## config.mk

```make
export PLATFORM = asap7
export DESIGN_NAME = aha_clk_div_sel_ctrl_flat
export DESIGN_NICKNAME = d
export VERILOG_FILES = /design/src/rtl/aha_clk_div_sel_ctrl_pkg.sv /design/src/rtl/aha_clk_div_sel_ctrl_if.sv /design/src/rtl/aha_clk_div_sel_ctrl_strobe_pick.sv /design/src/rtl/aha_clk_div_sel_ctrl.sv /design/src/flat_wrapper.sv
export SDC_FILE = /design/constraint.sdc
export NUM_CORES = 1
export LEC_CHECK = 0
export BUFFER_PORTS_ARGS = -buffer_cell BUFx2_ASAP7_75t_R
export CORE_MARGIN = 1
export CORE_UTILIZATION = 49
export CORNER = WC
export CTS_CLUSTER_SIZE = 16
export DETAILED_ROUTE_END_ITERATION = 8
export PLACE_DENSITY = 0.73
export SLEW_MARGIN = 20
export SYNTH_ARGS = -nofsm -noshare
export SYNTH_HDL_FRONTEND = slang
export SYNTH_SLANG_ARGS = --single-unit
```

## constraint.sdc

```tcl
# times in ps, capacitances in fF
create_clock -name clk_in -period 620 [get_ports clk_in]
set_clock_uncertainty 15 [all_clocks]
set_input_delay 31 -clock clk_in [delete_from_list [all_inputs] [get_ports clk_in]]
set_output_delay 31 -clock clk_in [all_outputs]
set_load 0.5 [all_outputs]
```

## src/rtl/aha_clk_div_sel_ctrl_pkg.sv

```systemverilog
// ---------------------------------------------------------------------------
// aha_clk_ctrl_pkg
// Shared types and constants for the divided-clock ratio select controller.
//   state_t     : controller FSM states
//   SEL_DIV*    : mux select codes for /1 .. /32
//   SEL_W       : width of a ratio select
//   NUM_RATIOS  : number of divider taps (one enable strobe per tap)
// ---------------------------------------------------------------------------
package aha_clk_ctrl_pkg;

  localparam int SEL_W      = 3;
  localparam int NUM_RATIOS = 6;

  localparam logic [SEL_W-1:0] SEL_DIV1  = 3'd0;
  localparam logic [SEL_W-1:0] SEL_DIV2  = 3'd1;
  localparam logic [SEL_W-1:0] SEL_DIV4  = 3'd2;
  localparam logic [SEL_W-1:0] SEL_DIV8  = 3'd3;
  localparam logic [SEL_W-1:0] SEL_DIV16 = 3'd4;
  localparam logic [SEL_W-1:0] SEL_DIV32 = 3'd5;
  localparam logic [SEL_W-1:0] SEL_MAX   = SEL_DIV32;

  typedef enum logic [1:0] {
    IDLE     = 2'd0,
    WAIT_OFF = 2'd1,
    DRAIN    = 2'd2,
    WAIT_ON  = 2'd3
  } state_t;

endpackage

```

## src/rtl/aha_clk_div_sel_ctrl_if.sv

```systemverilog
// ---------------------------------------------------------------------------
// aha_clk_div_sel_ctrl_if
// Request handshake, divider strobes and clock-control outputs of the
// ratio select controller.
//   master : register block / divider side (drives request and strobes)
//   slave  : the controller
// ---------------------------------------------------------------------------
interface aha_clk_div_sel_ctrl_if;

  logic [aha_clk_ctrl_pkg::NUM_RATIOS-1:0] div_en;
  logic                                    req_valid;
  logic [aha_clk_ctrl_pkg::SEL_W-1:0]      req_sel;
  logic                                    req_ready;
  logic [aha_clk_ctrl_pkg::SEL_W-1:0]      mux_sel;
  logic                                    gate_en;
  logic                                    busy;
  logic                                    ack;
  logic                                    err;

  modport master (
    output div_en, req_valid, req_sel,
    input  req_ready, mux_sel, gate_en, busy, ack, err
  );

  modport slave (
    input  div_en, req_valid, req_sel,
    output req_ready, mux_sel, gate_en, busy, ack, err
  );

endinterface

```

## src/rtl/aha_clk_div_sel_ctrl_strobe_pick.sv

```systemverilog
// ---------------------------------------------------------------------------
// aha_strobe_pick
// Combinational 6:1 pick of one divider enable strobe.
//   div_en : one strobe per divider tap
//   idx    : tap index (0..5)
//   strobe : div_en[idx], or 0 for an index beyond the last tap
// ---------------------------------------------------------------------------
module aha_strobe_pick
  import aha_clk_ctrl_pkg::*;
(
  input  logic [NUM_RATIOS-1:0] div_en,
  input  logic [SEL_W-1:0]      idx,
  output logic                  strobe
);

  always_comb begin
    strobe = 1'b0;
    case (idx)
      3'd0:    strobe = div_en[0];
      3'd1:    strobe = div_en[1];
      3'd2:    strobe = div_en[2];
      3'd3:    strobe = div_en[3];
      3'd4:    strobe = div_en[4];
      3'd5:    strobe = div_en[5];
      default: strobe = 1'b0;
    endcase
  end

endmodule

```

## src/rtl/aha_clk_div_sel_ctrl.sv

```systemverilog
// ---------------------------------------------------------------------------
// aha_clk_div_sel_ctrl
// Sequences glitch-free run-time changes of the divided-clock ratio: gates
// the downstream clock on a boundary of the current ratio, drains, switches
// the mux select, then re-opens the gate on a boundary of the new ratio.
//   clk_in : reference (undivided) clock, same as the divider's
//   reset  : asynchronous, active-high
//   bus    : request handshake, divider strobes, mux select, gate enable,
//            busy and the one-cycle ack / err completion pulses
// ---------------------------------------------------------------------------
module aha_clk_div_sel_ctrl
  import aha_clk_ctrl_pkg::*;
#(
  parameter int DRAIN_CYCLES = 4,
  parameter int WAIT_MAX     = 63,
  parameter int RESET_SEL    = 0
) (
  input  logic                   clk_in,
  input  logic                   reset,
  aha_clk_div_sel_ctrl_if.slave  bus
);

  localparam int CNT_MAX = (WAIT_MAX > DRAIN_CYCLES) ? WAIT_MAX : DRAIN_CYCLES;
  localparam int CNT_W   = $clog2(CNT_MAX + 1);

  localparam logic [CNT_W-1:0] WAIT_LAST  = CNT_W'(WAIT_MAX);
  localparam logic [CNT_W-1:0] DRAIN_LOAD = CNT_W'(DRAIN_CYCLES - 1);
  localparam logic [SEL_W-1:0] RESET_MUX  = SEL_W'(RESET_SEL);

  state_t           state, state_nx;
  logic [CNT_W-1:0] cnt, cnt_nx;
  logic [SEL_W-1:0] target, target_nx;
  logic [SEL_W-1:0] mux_q, mux_nx;
  logic             gate_q, gate_nx;
  logic             ack_q, ack_nx;
  logic             err_q, err_nx;
  logic             busy_q;
  logic             strobe;

  // The strobe always follows the live select, so WAIT_ON automatically
  // watches the new ratio once DRAIN has switched the mux.
  aha_strobe_pick u_pick (
    .div_en (bus.div_en),
    .idx    (mux_q),
    .strobe (strobe)
  );

  // All controller state and outputs are registered together so no input
  // reaches an output combinationally; busy/ready are precomputed from the
  // next state.
  always_ff @(posedge clk_in or posedge reset) begin
    if (reset) begin
      state  <= IDLE;
      cnt    <= '0;
      target <= RESET_MUX;
      mux_q  <= RESET_MUX;
      gate_q <= 1'b1;
      ack_q  <= 1'b0;
      err_q  <= 1'b0;
      busy_q <= 1'b0;
    end else begin
      state  <= state_nx;
      cnt    <= cnt_nx;
      target <= target_nx;
      mux_q  <= mux_nx;
      gate_q <= gate_nx;
      ack_q  <= ack_nx;
      err_q  <= err_nx;
      busy_q <= (state_nx != IDLE);
    end
  end

  // Next-state logic. One counter serves both the strobe-wait timeout
  // (counting up) and the drain interval (counting down). A request is only
  // looked at in IDLE, which is exactly when ready is high.
  always_comb begin
    state_nx  = state;
    cnt_nx    = cnt;
    target_nx = target;
    mux_nx    = mux_q;
    gate_nx   = gate_q;
    ack_nx    = 1'b0;
    err_nx    = 1'b0;
    case (state)
      IDLE: begin
        if (bus.req_valid) begin
          if (bus.req_sel > SEL_MAX) begin
            err_nx = 1'b1;
          end else if (bus.req_sel == mux_q) begin
            ack_nx = 1'b1;
          end else begin
            target_nx = bus.req_sel;
            cnt_nx    = '0;
            state_nx  = WAIT_OFF;
          end
        end
      end
      WAIT_OFF: begin
        if (strobe) begin
          gate_nx  = 1'b0;
          cnt_nx   = DRAIN_LOAD;
          state_nx = DRAIN;
        end else if (cnt == WAIT_LAST) begin
          err_nx   = 1'b1;
          state_nx = IDLE;
        end else begin
          cnt_nx = cnt + 1'b1;
        end
      end
      DRAIN: begin
        if (cnt == '0) begin
          mux_nx   = target;
          cnt_nx   = '0;
          state_nx = WAIT_ON;
        end else begin
          cnt_nx = cnt - 1'b1;
        end
      end
      WAIT_ON: begin
        // On timeout the gate is forced open so the downstream domain is
        // never left stopped; the new select is kept.
        if (strobe) begin
          gate_nx  = 1'b1;
          ack_nx   = 1'b1;
          state_nx = IDLE;
        end else if (cnt == WAIT_LAST) begin
          gate_nx  = 1'b1;
          err_nx   = 1'b1;
          state_nx = IDLE;
        end else begin
          cnt_nx = cnt + 1'b1;
        end
      end
      default: state_nx = IDLE;
    endcase
  end

  assign bus.mux_sel   = mux_q;
  assign bus.gate_en   = gate_q;
  assign bus.ack       = ack_q;
  assign bus.err       = err_q;
  assign bus.busy      = busy_q;
  assign bus.req_ready = ~busy_q;

endmodule

```

## src/flat_wrapper.sv

```systemverilog
// flat-port wrapper written by rule: the top's interface ports become plain ports
module aha_clk_div_sel_ctrl_flat import aha_clk_ctrl_pkg::*;
#(
  parameter int DRAIN_CYCLES = 4,
  parameter int WAIT_MAX     = 63,
  parameter int RESET_SEL    = 0
)
  (clk_in, reset, bus_div_en, bus_req_valid, bus_req_sel, bus_req_ready, bus_mux_sel, bus_gate_en, bus_busy, bus_ack, bus_err);
  aha_clk_div_sel_ctrl_if bus_i ();
  input  logic clk_in;
  input  logic reset;
  input wire logic [$bits(bus_i.div_en)-1:0] bus_div_en;
  input wire logic [$bits(bus_i.req_valid)-1:0] bus_req_valid;
  input wire logic [$bits(bus_i.req_sel)-1:0] bus_req_sel;
  output wire logic [$bits(bus_i.req_ready)-1:0] bus_req_ready;
  output wire logic [$bits(bus_i.mux_sel)-1:0] bus_mux_sel;
  output wire logic [$bits(bus_i.gate_en)-1:0] bus_gate_en;
  output wire logic [$bits(bus_i.busy)-1:0] bus_busy;
  output wire logic [$bits(bus_i.ack)-1:0] bus_ack;
  output wire logic [$bits(bus_i.err)-1:0] bus_err;
  assign bus_i.div_en = bus_div_en;
  assign bus_i.req_valid = bus_req_valid;
  assign bus_i.req_sel = bus_req_sel;
  assign bus_req_ready = bus_i.req_ready;
  assign bus_mux_sel = bus_i.mux_sel;
  assign bus_gate_en = bus_i.gate_en;
  assign bus_busy = bus_i.busy;
  assign bus_ack = bus_i.ack;
  assign bus_err = bus_i.err;
  aha_clk_div_sel_ctrl #(.DRAIN_CYCLES(DRAIN_CYCLES), .WAIT_MAX(WAIT_MAX), .RESET_SEL(RESET_SEL)) u_core (.clk_in(clk_in), .reset(reset), .bus(bus_i));
endmodule
```

* Word-level counts from Yosys, hierarchy flattened
Cells that the tools add are included.
** Cells by class
- Add/subtract/negate cells :: 2
- Magnitude comparators :: 1
- Eq/ne operators :: 16
- Multiplexer cells :: 31
- Bitwise operators :: 3
- Reduce and logical (&&, ||, !) cells :: 10
** Operators with widths (count)
- 6-bit two-way mux :: 7
- 6-bit case mux with 4 select lines :: 1
- 2-bit two-way mux :: 7
- 1-bit two-way mux :: 11
- 2-bit inequality test (second input constant) :: 4
- 2-bit case mux with 4 select lines :: 1
- 4-bit AND reduction :: 2
- 6-bit by 1-bit adder with 6-bit output (second input constant) :: 1
- 3-bit by 2-bit == test with 1-bit output (second input constant) :: 2
- 3-bit == test (second input constant) :: 2
- 6-bit == test (second input constant) :: 1
- 6-bit logical NOT :: 1
- 1-bit case mux with 2 select lines :: 3
- 1-bit case mux with 6 select lines :: 1
- 6-bit by 1-bit subtractor with 6-bit output (second input constant) :: 1
- 2-bit == test (second input constant) :: 2
- 2-bit nonzero test :: 2
- 3-bit by 1-bit == test with 1-bit output (second input constant) :: 1
- 3-bit == test :: 1
- 3-bit greater-than comparator (second input constant) :: 1
- 3-bit logical NOT :: 1
- 3-bit by 1-bit inequality test with 1-bit output (second input constant) :: 1
- 1-bit NOT :: 3
- 3-bit AND reduction :: 1
- 5 further kinds :: 5
** Word-level totals
- Bits in registers :: 18
- Output and inout port bits :: 8

* Logic depth before layout (Yosys ltp)
Gate-level depths: netlist (run 1).
- Depth in word-level cells :: 6
- Depth in mapped cells :: 8
- Depth with buffers taken out :: 6

* Cells and area by module
A second synthesis (run 1) with hierarchy kept.
** Unflattened totals
- Cells, all modules :: 142
- Area, all modules :: 18.604 um^2
** Modules (own cells, without submodules)
- aha_clk_div_sel_ctrl :: times used 1, cells an instance 129, area an instance 17.598 um^2, seq. area each 6.823 um^2
- aha_strobe_pick :: times used 1, cells an instance 13, area an instance 1.006 um^2, seq. area each 0.000 um^2

* Least setup slack after synthesis (run 1)
Ideal clock, no wire load.
- Kind :: register to register
- Start point :: reg u_core.mux_q[0], in the netlist u_core.bus.mux_sel[0]
- End point :: reg u_core.cnt[2]
- Arrival time :: 403.3 ps
- Data required time :: 571.0 ps
- Path slack :: 167.7 ps
- Stages on the path, launching flop included :: 9
- Clock period less this slack :: 452.3 ps
- Path through :: DFFASRHQNx1 -> AND2x2 -> AO21x1 -> AO222x2 -> BUFx6f -> AO21x1 -> BUFx6f -> NAND2x1 -> OA21x2
** Between the ends
- Longest elaborated chain between the ends :: 4
- Elaborated cells on any way between the ends :: 13
- Classes of those cells :: 8 x eq/ne; 3 x mux; 2 x reduce/logical
** Ends and longest elaborated chain
- from (decl) :: line aha_clk_div_sel_ctrl.sv:33 : logic [SEL_W-1:0] mux_q, mux_nx;
- from (signal assigned) :: line aha_clk_div_sel_ctrl.sv:65 : mux_q <= mux_nx;
- 3-bit == test, or another cell as far along :: line aha_clk_div_sel_ctrl_strobe_pick.sv:18 : case (idx)
- 1-bit case mux with 6 select lines :: line aha_clk_div_sel_ctrl_strobe_pick.sv:18
- 6-bit two-way mux / 2-bit inequality test (equally long branches)
- 6-bit case mux with 4 select lines / 4-bit AND reduction (equally long branches)
- to (signal assigned) :: line aha_clk_div_sel_ctrl.sv:63 : cnt <= cnt_nx;
- to (decl) :: line aha_clk_div_sel_ctrl.sv:31 : logic [CNT_W-1:0] cnt, cnt_nx;
Parallel ways exist; a longest one is shown, timed or not.
A chain may end at the register's enable or synchronous reset.

* Worst setup path after layout (run 1)
- Start point :: reg u_core.mux_q[0], in the netlist u_core.bus.mux_sel[0]
- End point :: reg u_core.cnt[4]
The elaborated chain is that of the path after synthesis.

==> out/metrics.cfg, run 1 <==
[die]
rows = 22
dieArea_um2 = 66.1
die_w_um = 8.13
coreArea_um2 = 36.2
die_y_um = 8.13
io_pins = 20
start_util_pct = 50.8

[run_status]
outcome = finished, final reports clean

[sta]
fin_ws_ps = 126
finalHoldViolations = 0
fin_crit_sh_pct = 79.6
period_minus_slack_ps = 494
slew-limit-headroom_pct = 55.4
max_clock_freq_mhz = 2030
tightest_slew_ps = 143
hold_slack_ps = 6.85
drv_slew = 0
rsz0062_at_grt = no
setup_viol = 0
fin_setup_tns_ps = 0

[clocking]
cts_buffer_depth = 2
clk_pin_slew_ps = 50
clock_sinks = 18
cts_max_level = 1
root_buffer = BUFx2
insertion_delay_ps = 67
cts_tree = done
cts_buffers = 3
post-cts-setup-buffers = 0

[pwr]
power_frac_comb_pct = 59.0
pwr-share-seq_pct = 32.4
clkPwrFrac_pct = 8.5
p_int_uw = 117
p_total_uw = 195
ir_drop_v = 0.00252
swShare_pct = 39.9
switchingPower_uw = 77.9
leakage_nw = 204
power_density_nw_per_um2 = 8830

[route]
vias = 1362
wl_per_cell_um = 1.47
drt_wl_total_um = 336
drc = 0
first_iter_violations = 22
route.m4.wl_um = 24
wl_m2_um = 120
postRouteAntennaNets = 0
vias_per_cell = 5.97
detail_route.first_pass.iterations = 4
dr_wl_m3_um = 175

[logic_synthesis]
yosysWarnings = 1
synthAdderAreaFrac_pct = 0
synth_top_cell_area_share_pct = 37.1
synth_compound_area_share_pct = 25.0
synth_top_flop_cell = DFFASRHQNx1
ys_ff_latch = 18
synthTopCellsByArea = DFFASRHQNx1 (37%), OA21x2 (9.4%), NAND2x1 (7.6%)
synth_common_cells = DFFASRHQNx1 (18), OA21x2 (17), NAND2x1 (16), AO21x1 (14), INVx1 (14)
synth.avg_cell_area_um2 = 0.129
syn_inst = 143
synth_xor_area_share_pct = 5.23
netlist_area_um2 = 18.4
synth.most_common_cell = DFFASRHQNx1
yosys.area_share.simple_pct = 23.7
synthArstFlopShare_pct = 100
yosysTopAreaCell = DFFASRHQNx1
synth_comb_area_leader = compound AO/OA/AOI/OAI gates
ys_seq_area_share_pct = 37.1
ys_types = 25

[placement]
place.port_buffers = 19
dpl-instance-area_um2 = 21.1
gp_congestion = 0.494
post-dp-hpwl_um = 253
place_inst = 216
dp_slack_ps = 136

[layout]
finish.utilization_pct = 61.1
drive_gt1_share_pct = 38.6
nets = 197
area_growth_pct = 20.2
fin_area_um2 = 22.1
num_antenna_cells = 0
stdcell_count = 228

[min_path]
hold_class = input port to register

[setup_path]
critPathArrivalTime_ps = 521
path_cells = AND2x2 -> AO21x1 -> AO222x2 -> AO21x1 -> NAND2x1 -> OA21x2
cp.required_ps = 647
critPathCaptureType = register
cpPeakStageDelay_ps = 126
worstSetupPathType = register to register
crit_family = compound AO/OA/AOI/OAI gates
critPathBufInv = 0
critical-path-slowest-cell = DFFASRHQNx1
crit_path_frequent_cell = AO21x1
critPathLaunchType = register
crit_fanout = 9

[global_route]
grt_max_degree = 19
grt_usage_pct = 6.36
grt_overflow = 0
grt_pass1_wl_um = 548
grt_pass1_vias = 1300

[run]
cap_violations = 0

## path summary, 6_finish.rpt
kind                       slack, ps               endpoint             startpoint  depth (start not counted)
setup / recovery                 126          u_core.cnt[4]  u_core.bus.mux_sel[0]                          6
max in group asynchronous        471     u_core.bus.gate_en                  reset                          6
hold reg to reg                   87  u_core.bus.mux_sel[2]       u_core.target[2]                          2
setup reg to reg                 126          u_core.cnt[4]  u_core.bus.mux_sel[0]                          6
hold / removal                     7       u_core.target[0]         bus_req_sel[0]                          3
min in group asynchronous         36         u_core.bus.ack                  reset                          5
## cell usage in the layout, fill, tap and decap left out
cell type,synthesis,routed
INVx2,3,3
XOR2x2,4,4
AOI21x1,5,5
XNOR2x2,2,2
OA21x2,17,17
AND5x1,1,1
BUFx2,3,29
AO32x1,1,1
BUFx8,0,1
TIEHIx1,1,18
AO22x1,1,1
INVx1,14,14
OR3x1,5,5
NOR2x1,5,5
BUFx4f,0,2
NAND2x1,16,16
AO21x1,14,14
AO222x2,1,1
AND2x2,12,12
OR4x1,1,1
AND4x1,2,2
OAI21x1,3,3
AND3x1,7,7
AOI22x1,2,2
DFFASRHQNx1,18,18
## timing repair
item / 4_1_cts / 5_1_grt
setup endpoints to repair: 0 / 0
hold endpoints to repair: 3 / 10
gates resized for setup: 0 / 0
hold buffers: 3 / 3
## kinds of logic (layout without fill, tap and decap cells)
family | Yosys count | count (layout)
compound gates | 44 | 44
buf+inv | 25 | 49
simple gates | 49 | 49
flops | 18 | 18
other cells | 1 | 18
xor+xnor | 6 | 6
## power by group through the flow
stage | clock network [mW] | registers, mW | logic, mW
final | 0.0167 | 0.0634 | 0.115
after global routing | 0.0178 | 0.0648 | 0.121
after CTS | 0.0170 | 0.0634 | 0.115
after detailed placement | 0 | 0.0642 | 0.114
after global placement | 0 | 0.0638 | 0.112
after floorplan | 0 | 0.0560 | 0.117
## layout make-up
class	count	area, um2
tap	44	1.28
clock buffer	4	0.394
tie	18	0.787
inverter	17	0.787
fill	196	14.1
multi-input combinational	99	9.93
timing repair buffer	28	2.13
sequential	18	6.82
## state kept, by name, summed over array words and instances (netlist names)
signal / flops
u_core.target: 3
u_core.state: 2
u_core.bus.err: 1
u_core.bus.mux_sel: 3
u_core.bus.ack: 1
u_core.cnt: 6
u_core.bus.busy: 1
u_core.bus.gate_en: 1
## worst register-to-register path, stage by stage, from the launching register on
cell and delay [ps]:
DFFASRHQNx1 126, AND2x2 49, AO21x1 33, AO222x2 88, AO21x1 86, NAND2x1 35
OA21x2 38
## per-layer routing
layer / up-vias / share of wire (%) / global-route usage [%]
M1: 539 / - / -
M2: 745 / 36 / 13.7
M3: 63 / 52 / 12.9
M4: 15 / 7.1 / 1.37
M5: 0 / 4.8 / 2.95
M6: 0 / 0 / 0
M7: - / 0 / 0
Power figures use the tool's default switching activity.
==> run 2, diff against run 1 <==
- ABC_AREA: default -> 1
- PLACE_DENSITY: 0.73 -> 0.75
- clock period: 620 -> 434 ps (I/O delays scaled with it)
==> run 2 against run 1 <==
  * Wire length up 9.5%
  * Highest routed layer unchanged
  * Critical path depth unchanged
  * Flip-flop and latch count unchanged
  * Via count up 12%
  * Final cell count up 19%
  * Critical endpoint is now u_core.cnt[1]
==> out/metrics.cfg, run 2 <==
[run_status]
outcome = finished, final reports clean

[placement]
dp_slack_ps = 13.0
gp_congestion = 0.506
dpl-instance-area_um2 = 25.2
place.port_buffers = 19
post-dp-hpwl_um = 296

[logic_synthesis]
synth.avg_cell_area_um2 = 0.126
synth_common_cells = INVx1 (30), NOR2x1 (20), DFFASRHQNx1 (18), AOI21x1 (16), NAND2x1 (15)
ys_seq_area_share_pct = 32.1
synthArstFlopShare_pct = 100
yosysWarnings = 1
ys_types = 27
synthTopCellsByArea = DFFASRHQNx1 (32%), AOI21x1 (8.8%), NOR2x1 (8.2%)
synth_top_cell_area_share_pct = 32.1
synth_top_flop_cell = DFFASRHQNx1
ys_ff_latch = 18
yosysTopAreaCell = DFFASRHQNx1
syn_inst = 169
netlist_area_um2 = 21.2
synth.most_common_cell = INVx1

[setup_path]
crit_fanout = 7
critPathLaunchType = register
path_cells = XOR2x2 -> NAND3x1 -> AOI21x1 -> BUFx2 -> OAI21x1 -> OAI21x1
critPathArrivalTime_ps = 446
crit_path_frequent_cell = OAI21x1
critPathCaptureType = register
cp.required_ps = 458
worstSetupPathType = register to register
cpPeakStageDelay_ps = 125
critical-path-slowest-cell = DFFASRHQNx1

[layout]
num_antenna_cells = 0
nets = 237
layout_commonest_cell = BUFx2
largest_reg_flops = 6
final_cell_mix = BUFx2 (35), INVx1 (30), NOR2x1 (20)
drive_gt1_share_pct = 26.0
fin_area_um2 = 26.0
largest-register = u_core.cnt
finish.utilization_pct = 61.5
area_growth_pct = 22.5

[clocking]
cts_resized = 0
root_buffer = BUFx2
cts_tree = done
cts_buffer_depth = 2
insertion_delay_ps = 66
clk_pin_slew_ps = 45
cts_buffers = 3
clock_sinks = 18
cts_max_level = 1

[route]
detail_route.first_pass.iterations = 3
vias_per_cell = 5.61
wl_per_cell_um = 1.36
postRouteAntennaNets = 0
route.m4.wl_um = 20
wl_m2_um = 167
dr.max_layer_used = M5
first_iter_violations = 15
dr_wl_m3_um = 167
drc = 0
drt_wl_total_um = 368
vias = 1519

[die]
die_w_um = 8.58
coreArea_um2 = 42.3
io_pins = 20
start_util_pct = 50.2
dieArea_um2 = 73.7
rows = 24
die_y_um = 8.58

[global_route]
grt_overflow = 0
grt_max_degree = 11
grt_pass1_wl_um = 612
grt_pass1_vias = 1385
grt_usage_pct = 6.38

[run]
cap_violations = 0

[pwr]
power_density_nw_per_um2 = 11700
switchingPower_uw = 147
p_int_uw = 157
swShare_pct = 48.4
p_total_uw = 304
leakage_nw = 245
clkPwrFrac_pct = 5.6
ir_drop_v = 0.00234
pwr-share-seq_pct = 26.7
power_frac_comb_pct = 67.8

[sta]
tightest_slew_ps = 141
max_clock_freq_mhz = 2370
setup_viol = 0
finalHoldViolations = 0
fin_crit_sh_pct = 97.2
fin_ws_ps = 12.0
drv_slew = 0
rsz0062_at_grt = no
slew-limit-headroom_pct = 56.1
fin_setup_tns_ps = 0
period_minus_slack_ps = 422

[min_path]
hold_class = input port to register

## run 2: metal layers
metal	global-route usage (%)	vias to the layer above
M7	0	-
M6	0	0
M5	2.47	0
M4	1.21	13
M3	11.4	61
M2	16.2	819
M1	-	626
## run 2: cell type report
cell class / count / area, um2
Clock buffer: 3 / 0.219
Fill cell: 244 / 16.3
Inverter: 34 / 1.74
Multi-Input combinational cell: 114 / 12.3
Sequential cell: 18 / 6.82
Tap cell: 48 / 1.40
Tie cell: 18 / 0.787
Timing Repair Buffer: 36 / 2.80
## run 2: worst paths after layout
| path | start | to | slack (ps) | cells past startpoint |
|---|---|---|---|---|
| setup / recovery | u_core.bus.mux_sel[1] | u_core.cnt[1] | 12 | 6 |
| hold / removal | bus_req_sel[1] | u_core.target[1] | 3 | 3 |
| setup reg to reg | u_core.bus.mux_sel[1] | u_core.cnt[1] | 12 | 6 |
| hold reg to reg | u_core.bus.gate_en | u_core.bus.gate_en | 65 | 1 |
| max in group asynchronous | reset | u_core.cnt[4] | 267 | 5 |
| min in group asynchronous | reset | u_core.bus.ack | 17 | 4 |
## run 2: worst max-delay path, delay by kind of cell, from the launching register on
family / cells / cell delay (ps)
buf+inv: 1 / 60
flops: 1 / 125
compound gates: 3 / 105
xor+xnor: 1 / 65
simple gates: 1 / 24
## run 2: repair_timing
item,4_1_cts,5_1_grt
endpoints found under the setup margin,0,3
setup buffers,0,1
hold buffers,7,0
hold endpoints to repair,14,0
## run 2: power by group through the flow
stage          clock network (mW)  registers (mW)  logic, mW
2_1_floorplan                   0          0.0819      0.173
3_3_place_gp                    0          0.0822      0.203
3_5_place_dp                    0          0.0824      0.204
4_1_cts                    0.0173          0.0814      0.205
5_1_grt                    0.0184          0.0826      0.217
6_report                   0.0170          0.0811      0.206
## run 2: logic make-up (layout without fill, tap and decap cells)
| kind of cell | Yosys count | after routing | synth area share, % |
|---|---|---|---|
| other cells | 1 | 18 | 0.206 |
| flops | 18 | 18 | 32.1 |
| xor+xnor | 4 | 4 | 3.16 |
| buf+inv | 36 | 73 | 9.95 |
| simple gates | 62 | 62 | 29.9 |
| compound gates | 48 | 48 | 24.6 |
## run 2: metrics by stage
step           std cells  hold slack [ps]
6_report             271             3.04
5_1_grt              271            0.737
3_5_place_dp         260             48.3
3_3_place_gp         260             47.3
2_1_floorplan        186             17.3
4_1_cts              270            0.768
==> run 3, diff against run 2 <==
==> constraint.sdc (replaced) <==
# times in ps, capacitances in fF
create_clock -name clk_in -period 434 [get_ports clk_in]
set_clock_uncertainty 15 [all_clocks]
set_input_delay 86.8 -clock clk_in [delete_from_list [all_inputs] [get_ports clk_in]]
set_output_delay 86.8 -clock clk_in [all_outputs]
set_load 0.5 [all_outputs]
==> run 3 against run 2 <==
  * Register-to-register slack is essentially flat
  * Sequential power about the same
  * Sequential share of layout area is 0.51 points higher
  * Critical path depth did not move
  * Flip-flop and latch count is the same
  * Final cell count is 2.6% lower
  * Worst setup slack got worse by 1.0 ps
==> out/metrics.cfg, run 3 (synthesis results as in run 2) <==
[route]
detail_route.first_pass.iterations = 2
drt_wl_total_um = 353
first_iter_violations = 32
drc = 0
vias = 1506
wl_per_cell_um = 1.34
postRouteAntennaNets = 0
vias_per_cell = 5.70

[layout]
drive_gt1_share_pct = 23.6
final_cell_mix = INVx1 (30), BUFx2 (27), NOR2x1 (20)
area_growth_pct = 20.2
layout_commonest_cell = INVx1
largest_reg_flops = 6
num_antenna_cells = 0
fill_cells = 259
nets = 230
largest-register = u_core.cnt

[placement]
gp_congestion = 0.506
place.port_buffers = 19
post-dp-hpwl_um = 298
dp_slack_ps = 12.4

[setup_path]
cp.required_ps = 460
crit_fanout = 7
critPathCaptureType = register
r2r_start = u_core.bus.mux_sel[1]
cp-startpoint = u_core.bus.mux_sel[1]
critPathArrivalTime_ps = 449
critPathLaunchType = register
worstSetupPathType = register to register

[clocking]
cts_hold_buf = 0
clk_pin_slew_ps = 46
cts_max_level = 1
insertion_delay_ps = 67
cts_buffers = 3
cts_resized = 0
cts_buffer_depth = 2
post-cts-setup-buffers = 0
root_buffer = BUFx2
clock_sinks = 18
cts_tree = done

[pwr]
leakage_nw = 239
ir_drop_v = 0.00197
power_density_nw_per_um2 = 11900

[die]
io_pins = 20
die_w_um = 8.58
start_util_pct = 50.2
dieArea_um2 = 73.7
rows = 24
die_y_um = 8.58
coreArea_um2 = 42.3

[sta]
max_clock_freq_mhz = 2360
drv_slew = 0
fin_ws_ps = 11.0
fin_setup_tns_ps = 0
slew-limit-headroom_pct = 56.6
rsz0062_at_grt = no
setup_viol = 0
fin_crit_sh_pct = 97.5
finalHoldViolations = 0
tightest_slew_ps = 139
period_minus_slack_ps = 423

[run_status]
outcome = finished, final reports clean

[min_path]
hold_class = input port to async pin

[global_route]
grt_pass1_wl_um = 605
grt_pass1_vias = 1344
grt_overflow = 0
grt_usage_pct = 6.31
grt_max_degree = 11

[run]
cap_violations = 0

==> run 3: worst paths after layout <==
kind	to	slack, ps	cells past startpoint
hold reg to reg	u_core.bus.gate_en	65	1
setup / recovery	u_core.cnt[0]	11	6
hold / removal	u_core.bus.ack	27	2
min in group clk_in	u_core.target[0]	37	2
max in group asynchronous	u_core.cnt[4]	268	3
setup reg to reg	u_core.cnt[0]	11	6
==> run 3: cell type report <==
cell class / count / area [um2] / area share, %
Sequential cell: 18 / 6.82 / 26.7
Multi-Input combinational cell: 114 / 12.3 / 48.0
Timing Repair Buffer: 29 / 2.30 / 9.02
Tap cell: 48 / 1.40 / 5.48
Tie cell: 18 / 0.787 / 3.08
Inverter: 34 / 1.74 / 6.80
Clock buffer: 3 / 0.219 / 0.857
==> run 3: report_power, final <==
part / switching [mW] / internal, mW
Sequential: 0.0173 / 0.0637
Combinational: 0.118 / 0.0866
Clock: 0.0116 / 0.00560
Total: 0.147 / 0.156
==> run 3: critical path: stages, from the launching register on <==
cell         delay (ps)
DFFASRHQNx1         125
XOR2x2               64
NAND3x1              24
AOI21x1              73
BUFx2                60
OAI21x1              19
OAI21x1              14
==> run 3: stage by stage <==
step | util (%) | instances | hold WS (ps) | power, mW | instance area, um2
CTS | 60.1 | 263 | 28.7 | 0.303 | 25.4
finish | 60.3 | 264 | 27.1 | 0.303 | 25.5
floorplan | - | 186 | 64.0 | 0.255 | 22.0
global placement | 59.6 | 260 | 67.2 | 0.285 | 25.2
global route | 60.3 | 264 | 27.0 | 0.318 | 25.5
detailed placement | 59.6 | 260 | 67.4 | 0.287 | 25.2
==> run 3: metal layers <==
metal | vias to the layer above | global-route usage (%) | routed length (um)
M5 | 0 | 2.30 | 12
M7 | - | 0 | 0
M4 | 15 | 1.37 | 19
M3 | 59 | 11.1 | 157
M2 | 820 | 16.1 | 163
M1 | 612 | - | -
M6 | 0 | 0 | 0
